**config.mk**
```make
export PLATFORM = ihp-sg13g2
export DESIGN_NAME = adder_deser
export DESIGN_NICKNAME = d
export VERILOG_FILES = /design/src/rtl/adder_deser.sv
export SDC_FILE = /design/constraint.sdc
export NUM_CORES = 1
export LEC_CHECK = 0
export ABC_AREA = 1
export BUFFER_PORTS_ARGS = -buffer_cell sg13g2_buf_2
export CAP_MARGIN = 15
export CORE_MARGIN = 25
export CORE_UTILIZATION = 30
export DETAILED_ROUTE_END_ITERATION = 7
export RECOVER_POWER = 50
export SYNTH_ARGS = -nofsm -noshare
export SYNTH_HDL_FRONTEND = slang
export SYNTH_SLANG_ARGS = --single-unit
```
**constraint.sdc**
```tcl
create_clock -name clk -period 5.59 [get_ports clk]
set_clock_uncertainty 0.1 [all_clocks]
set_input_delay 0.559 -clock clk [delete_from_list [all_inputs] [get_ports clk]]
set_output_delay 0.559 -clock clk [all_outputs]
set_load 0.02 [all_outputs]
```
**src/rtl/adder_deser.sv**
```systemverilog
// adder_deser: serial-to-parallel operand feeder for the adder tree.
// Collects NUM operands of BITS bits over valid/ready into one held group.
//
// Ports:
//   clk, reset      clock, async active-high reset
//   valid, i        upstream operand beat
//   last            short-group terminator (ADDER_DESER_LAST_EN only)
//   ready           upstream may transfer (valid & ready = beat)
//   o               group, slot k at o[k*BITS +: BITS], slot 0 first
//   valid_out       group on o is valid
//   ready_in        downstream accepts (valid_out & ready_in = drain)
//
// Optional build macro: ADDER_DESER_LAST_EN adds the `last` input.
module adder_deser #(
  parameter int BITS = 16,
  parameter int NUM  = 4
) (
  input  logic                clk,
  input  logic                reset,
  input  logic                valid,
  input  logic [BITS-1:0]     i,
`ifdef ADDER_DESER_LAST_EN
  input  logic                last,
`endif
  output logic                ready,
  output logic [NUM*BITS-1:0] o,
  output logic                valid_out,
  input  logic                ready_in
);

  localparam int CW = (NUM > 1) ? $clog2(NUM) : 1;
  localparam logic [CW-1:0] CNT_MAX = CW'(NUM - 1);

  logic [CW-1:0]              cnt;
  logic [NUM-2:0][BITS-1:0]   slot;
  logic [NUM*BITS-1:0]        o_nxt;
  logic                       fin;
  logic                       at_end;
  logic                       acc;
  logic                       done;
  logic                       drain;

`ifdef ADDER_DESER_LAST_EN
  assign fin = valid & last;
`else
  assign fin = 1'b0;
`endif

  // A beat that would complete a group may only enter
  // when the output register is free or draining now.
  assign at_end = (cnt == CNT_MAX) | fin;
  assign ready  = ~at_end | ~valid_out | ready_in;
  assign acc    = valid & ready;
  assign done   = acc & at_end;
  assign drain  = valid_out & ready_in;

  // Slots below cnt come from collection, slot cnt from i,
  // slots above cnt are zero padding (short groups only).
  always_comb begin
    o_nxt = '0;
    for (int k = 0; k < NUM - 1; k++) begin
      if (CW'(k) < cnt)
        o_nxt[k*BITS +: BITS] = slot[k];
      else if (CW'(k) == cnt)
        o_nxt[k*BITS +: BITS] = i;
    end
    if (cnt == CNT_MAX)
      o_nxt[(NUM-1)*BITS +: BITS] = i;
  end

  always_ff @(posedge clk or posedge reset) begin
    if (reset) begin
      cnt       <= '0;
      slot      <= '0;
      o         <= '0;
      valid_out <= 1'b0;
    end else begin
      if (acc)
        cnt <= done ? '0 : cnt + CW'(1);
      for (int k = 0; k < NUM - 1; k++) begin
        if (acc && !done && cnt == CW'(k))
          slot[k] <= i;
      end
      if (done) begin
        o         <= o_nxt;
        valid_out <= 1'b1;
      end else if (drain) begin
        valid_out <= 1'b0;
      end
    end
  end

endmodule

```
# After elaboration in Yosys (flattened, before gate mapping)
# Index checks and enable logic that the tools add are counted.
[word_totals]
regBits = 115
inputBits = 20
out_inout_bits = 66
elab_cells = 39
[classes]
n_addsub = 1
n_lt_le_gt_ge = 3
eq_ne = 5
mux = 10
bitwise_logic = 7
n_reduce_logical = 7
[ops]
columns = ["operator", "n"]
rows = [
  ["$mux 16", 7],
  ["$eq 2x2->1 const B", 2],
  ["$logic_and 1x1->1", 4],
  ["$lt 1x2->1 const A", 2],
  ["$and 1x1->1", 3],
  ["$add 2x1->2 const B", 1],
  ["$eq 1x2->1 const A", 1],
  ["$eq 2x1->1 const B", 1],
  ["$eq 2x2->1 const A", 1],
  ["$logic_not 2->1", 1],
  ["$lt 2x2->1 const A", 1],
  ["$mux 1", 2],
  ["$mux 2", 1],
  ["$not 1->1", 2],
  ["$or 1x1->1", 2],
  ["$reduce_bool 2->1", 1],
  ["$logic_not 1->1", 1],
]

# Logic depth before layout (Yosys ltp)
# Gate-level depths: netlist of run 1.
[logic_depth]
depth_word = 9
depth_mapped = 9
mapped_depth_nobuf = 6

# Worst setup path after synthesis of run 1
# No wires, ideal clock.
[synth_path]
path_type = "input -> output"
start = "in ready_in"
end = "out ready"
arrival_ns = 0.775
t_required_ns = 4.931
path_slack_ns = 4.156
stages = 2
path_buffers = 0
path_cell_list = "nor2_1 nand2_1"
[synth_via]
elab_chain_len = 1
[synth_rtl]
columns = ["item", "line_no", "rtl"]
rows = [
  ["start: declaration", "28", "input logic ready_in"],
  ["$or 1x1->1", "52", "assign ready = ~at_end | ~valid_out | ready_in;"],
  ["end: declaration", "25", "output logic ready,"],
]
# No other way between the ends.

==> impl_metrics.json, run 1 <==
{
  "status": "finished with violations",
  "violations": "max-fanout violations",
  "power_density_nw_per_um2": 301,
  "worst_setup_path_end_kind": "async pin",
  "grt_pass1_vias": 4500,
  "boundaryPins": 86,
  "firstDrtPassIters": 4,
  "tap_cells": 0,
  "drc": 0,
  "place.gp.congestion": 0.507,
  "routedWlPerCell_um": 25.8,
  "initial_core_util_pct": 30.9,
  "num_vias": 4228,
  "synth_flop_cell": "dfrbpq_1",
  "hp-class": "flop to flop",
  "critPathTopFamily": "buffers and inverters",
  "grt_use_total_pct": 5.29,
  "cp_common_cell": "buf_1",
  "cp_cell_sequence": "buf_2, inv_1, buf_1, buf_1, buf_1, buf_1, buf_1",
  "drive_above_1_share_pct": 9.06,
  "routed_wl_mm": 20.2,
  "setup_viol": 0,
  "place_area_sq_um": 10300,
  "grt-busiest-layer": "Metal2",
  "ys_types": 16,
  "setup_tns_ns": 0,
  "finalPower_w": 0.00354,
  "ys_ff_latch": 115,
  "ys_seq_area_share_pct": 58.8,
  "synth-compound-area-share_pct": 4.84,
  "finalCritPeriodShare_pct": 31.5,
  "path_class": "input port to async pin",
  "critical_path_buf_inv_count": 7,
  "cts-root-buf": "buf_8",
  "die_h_um": 229,
  "cts.path.max_buffers": 3,
  "seqCellArea_sq_um": 5630,
  "max_stage_delay_ns": 0.24,
  "fillers": 2008,
  "relSlewSlack_pct": 89.2,
  "synthesis.nets": 629,
  "stdcell_area_sq_um": 11800,
  "max_freq_mhz": 568,
  "die_w_um": 229,
  "hold_viol": 0,
  "finalNetCount": 793,
  "synth_comb_area_leader": "simple AND/OR/NAND/NOR gates",
  "synth_top_area_share_pct": 58.8,
  "grt_setup_unrepaired": "false",
  "tightest_slew_ns": 0.270,
  "power_leakage_nw": 1260,
  "gr-usage-metal3_pct": 8.36,
  "ir_worst_vdd_uv": 11400,
  "slew_viol_final": 0,
  "cp_max_fo": 8,
  "cts_setup_buffers": 0,
  "hold_buffers": 0,
  "cp.arrival_ns": 1.84,
  "port_buffers": 85,
  "cts.sinks": 115,
  "synth_xor_area_share_pct": 0,
  "ys.warnings.count": 1,
  "synthMuxAreaShare_pct": 0,
  "multi_input_area_sq_um": 3230,
  "ant_nets": 0,
  "synth_common_cells": "nand2_1 (297), dfrbpq_1 (115), inv_1 (39), nor2_1 (34), o21ai_1 (32)",
  "syn_inst": 609,
  "cts_tree": "done",
  "cts_buffers": 49,
  "synth_area_sq_um": 9580,
  "grt_pass1_wl_mm": 31.2,
  "grtUsagemetal2_pct": 13.3,
  "syn_to_final_growth_pct": 22.8,
  "drv_fanout": 1,
  "utilization_pct": 38.0,
  "maxCapViolCount": 0,
  "hpwl_mm": 15.3,
  "syn_avg_cell_area_sq_um": 15.7,
  "antenna_cells": 0,
  "via_per_inst": 5.39,
  "grt_max_degree": 17,
  "path_clk_slew_ns": 0.02,
  "insertion_delay_ns": 0.36,
  "core_sq_um": 31000,
  "yosys.area.top_type": "dfrbpq_1",
  "synth.area.top_cells": "dfrbpq_1 (59%), nand2_1 (23%), o21ai_1 (3.0%), nor2_1 (2.6%), inv_1 (2.2%)",
  "antenna_found_initial": 0,
  "crit_slowest_cell": "buf_1",
  "crit_required_ns": 5.67,
  "synth_most_common_cell": "nand2_1",
  "fin_hold_ws_ns": 0.183,
  "post_cts_resized": 0,
  "synthSimpleGateAreaFrac_pct": 29.1,
  "grt_overflow": 0,
  "final.min_clock_period_ns": 1.76,
  "drt_iter0_markers": 149,
  "start_kind": "input port",
  "grtUsagemetal4_pct": 0.0506,
  "cts_htree_levels": 5,
  "dieArea_sq_um": 52300,
  "rows": 46
}
[stage by stage]
step	worst slack, ns	cells
after floorplan	2.75	609
after global placement	3.45	722
after global routing	3.68	784
final	3.83	784
after CTS	3.81	784
after detailed placement	3.42	722
[final timing paths]
path | slack (ns) | to | depth (start not counted) | start
max | 3.83 | o[46] | 7 | reset
min | 0.18 | slot[44] | 2 | slot[44]
max reg2reg | 3.98 | slot[27] | 8 | cnt[0]
min reg2reg | 0.18 | slot[44] | 2 | slot[44]
max in group clk | 3.91 | ready | 4 | cnt[1]
min in group asynchronous | 0.38 | o[2] | 2 | reset
[layout make-up]
class	count	area share, %
clock buffer	49	12.8
clock inverter	13	0.601
inverter	39	1.80
multi-input combinational	420	27.5
sequential	115	47.9
timing repair buffer	148	9.47
[report_power, final]
| group | switching, W | internal, W |
|---|---|---|
| Sequential | 0.000118 | 0.00160 |
| Combinational | 0.000405 | 0.000232 |
| Clock | 0.000331 | 0.000853 |
| Total | 0.000854 | 0.00269 |
[per-layer routing]
metal | up-vias | routed length (um) | share of wire, %
Metal1 | 2311 | - | -
Metal2 | 1890 | 11400 | 57
Metal3 | 27 | 8580 | 42
Metal4 | 0 | 189 | 0.94
Metal5 | - | 0 | 0
[cells in the final DEF (no fill, tap or decap), types with 16 or more instances in the layout]
cell and n:
nor2_1 36, nand2b_1 16, o21ai_1 32, buf_16 16
buf_8 33, dfrbpq_1 115, buf_2 22, nand2_1 301
a22oi_1 16, inv_1 52, buf_1 126, nor3_1 17
[worst reg2reg max path, delay by kind of cell (launching register included)]
kind	cells	stage delay, ns
buffers and inverters	5	0.72
flip-flops	1	0.17
AO/OA/AOI/OAI	1	0.12
AND/OR/NAND/NOR	2	0.36
[state kept, by name, indices dropped and copies added (netlist names)]
register   count
cnt            2
o             64
slot          48
valid_out      1
[cell families (layout without fill, tap and decap cells)]
group                  count (synthesis)  in the layout
and+or+nand+nor                      372            372
DFF                                  115            115
buffers and inverters                 74            249
AOI/OAI and AO/OA                     48             48
No activity file was read; power rests on OpenSTA's default activity.
==> run 2, diff against run 1 <==
==> constraint.sdc (replaced) <==
create_clock -name clk -period 1.8 [get_ports clk]
set_clock_uncertainty 0.1 [all_clocks]
set_input_delay 0.18 -clock clk [delete_from_list [all_inputs] [get_ports clk]]
set_output_delay 0.18 -clock clk [all_outputs]
set_load 0.02 [all_outputs]
==> run 2 against run 1 <==
  * Critical path depth decreased by 1
  * Non-clock buffer count is 24 higher
  * Clock-buffer cell count unchanged
  * Total power grew to 3.1 times the previous value
  * Sequential power rose to 3.1 times the previous value
  * Wire length increased by 4.0%
  * Core utilization is 1.1 points higher
  * Global-route usage grew 0.17 points
  * Critical endpoint is now slot[19]
  * First-iteration DRC count is 4.7% higher
  * Critical path type is now flop to flop
  * The run still ends with max-fanout violations unresolved
  * Register-to-register slack got worse by 3.6 ns
  * Die area unchanged
==> impl_metrics.json, run 2 (synthesized netlist as in run 1, its figures left out) <==
{
  "drive_above_1_share_pct": 8.79,
  "setup_viol": 0,
  "cts-root-buf": "buf_8",
  "worst_setup_path_end_kind": "flop",
  "dr_wl_metal4_um": 154,
  "cp_common_cell": "buf_1",
  "fin_hold_ws_ns": 0.185,
  "hp-class": "flop to flop",
  "port_buffers": 85,
  "cp_max_fo": 8,
  "start_kind": "flop",
  "top_regs": "o: 64 flops, slot: 48 flops, cnt: 2 flops",
  "antenna_cells": 0,
  "initial_core_util_pct": 30.9,
  "path_clk_slew_ns": 0.02,
  "grt_overflow": 0,
  "grt_pass1_wl_mm": 31.7,
  "largest_register_ffs": 64,
  "cts.sinks": 115,
  "insertion_delay_ns": 0.37,
  "die_w_um": 229,
  "wirelength_metal2_mm": 11.7,
  "setup_tns_ns": 0,
  "final_common_cell": "nand2_1",
  "top_register": "o",
  "boundaryPins": 86,
  "violations": "max-fanout violations",
  "relSlewSlack_pct": 89.8,
  "power_leakage_nw": 1250,
  "rows": 46,
  "num_vias": 4357,
  "max_freq_mhz": 709,
  "finalNetCount": 817,
  "cts_buffers": 49,
  "hpwl_mm": 15.7,
  "cp_cell_sequence": "buf_1, nor2_1, nand2_1, buf_1, buf_1, o21ai_1",
  "grt_max_degree": 17,
  "maxCapViolCount": 0,
  "crit_slowest_cell": "nand2_1",
  "cts_htree_levels": 5,
  "hold_viol": 0,
  "utilization_pct": 39.1,
  "drc": 0,
  "antenna_found_initial": 0,
  "firstDrtPassIters": 4,
  "grt_pass1_vias": 4627,
  "post_cts_resized": 0,
  "crit_required_ns": 1.93,
  "tightest_slew_ns": 0.255,
  "ant_nets": 0,
  "drv_fanout": 1,
  "dieArea_sq_um": 52300,
  "grt_setup_unrepaired": "false",
  "routed_wl_mm": 21.0,
  "core_sq_um": 31000,
  "cts.path.max_buffers": 3,
  "max_stage_delay_ns": 0.21,
  "power_density_nw_per_um2": 910,
  "routedWlPerCell_um": 26.0,
  "slew_viol_final": 0,
  "tap_cells": 0,
  "drt_iter0_markers": 156,
  "metal3_wirelength_mm": 9.09,
  "finalPower_w": 0.0110,
  "cp.arrival_ns": 1.54,
  "cts_tree": "done",
  "syn_to_final_growth_pct": 26.5,
  "place.gp.congestion": 0.507,
  "status": "finished with violations",
  "final.min_clock_period_ns": 1.41,
  "final_cell_mix": "nand2_1 (301), buf_1 (132), dfrbpq_1 (115)",
  "ir_worst_vdd_uv": 19500,
  "die_h_um": 229,
  "via_per_inst": 5.39,
  "grt_use_total_pct": 5.45,
  "path_class": "flop to flop",
  "finalCritPeriodShare_pct": 78.3
}
-- run 2: cell count changes in the layout (fill, tap and decap cells not counted) --
cell           delta
dlygate4sd3_1    +19
nor2_2            +1
nor2_1            -1
buf_2             -1
buf_1             +6
-- run 2: worst paths after layout --
check                               from   endpoint  cells after the start  slack (ns)
worst max-delay path              cnt[1]   slot[19]                      6        0.39
worst min-delay path            slot[35]   slot[35]                      2        0.19
worst max register to register    cnt[1]   slot[19]                      6        0.39
worst min register to register  slot[35]   slot[35]                      2        0.19
max in group asynchronous          reset  valid_out                      5        0.56
min in group asynchronous          reset    slot[6]                      3        0.48
-- run 2: what timing repair did --
| item | CTS | global route |
|---|---|---|
| setup buffers | 0 | 0 |
| hold buffers | 19 | 0 |
| hold endpoints to repair | 75 | 0 |
| endpoints found under the setup margin | 0 | 0 |
-- run 2: power breakdown --
part | switching, W | internal, W
sequential | 0.000346 | 0.00497
combinational | 0.00128 | 0.000742
clock | 0.00104 | 0.00265
-- run 2: layout make-up --
class	instances	area, sq um
Timing Repair Buffer	172	1460
Clock inverter	13	70.8
Clock buffer	49	1500
Multi-Input combinational cell	420	3240
Sequential cell	115	5630
Fill cell	1967	18800
Inverter	39	212
-- run 2: metal layers --
metal	track usage [%]	share of wire, %	vias up
Metal1	-	-	2361
Metal5	0	0	-
Metal3	8.67	43	36
Metal4	0	0.73	0
Metal2	13.7	56	1960
-- run 2: per-stage QoR --
step / cells / worst slack, ns / cell area (sq um)
after global placement: 727 / 0.574 / 10400
final: 808 / 0.390 / 12100
after CTS: 808 / 0.500 / 12300
after global routing: 808 / 0.288 / 12100
after detailed placement: 727 / 0.536 / 10400
after floorplan: 609 / 0.304 / 9580
-- run 2: worst max-delay path, delay by kind of cell (launching register included) --
kind / cells / cell delay (ns)
flip-flops: 1 / 0.18
buffers and inverters: 3 / 0.47
AND/OR/NAND/NOR: 2 / 0.38
AO/OA/AOI/OAI: 1 / 0.13
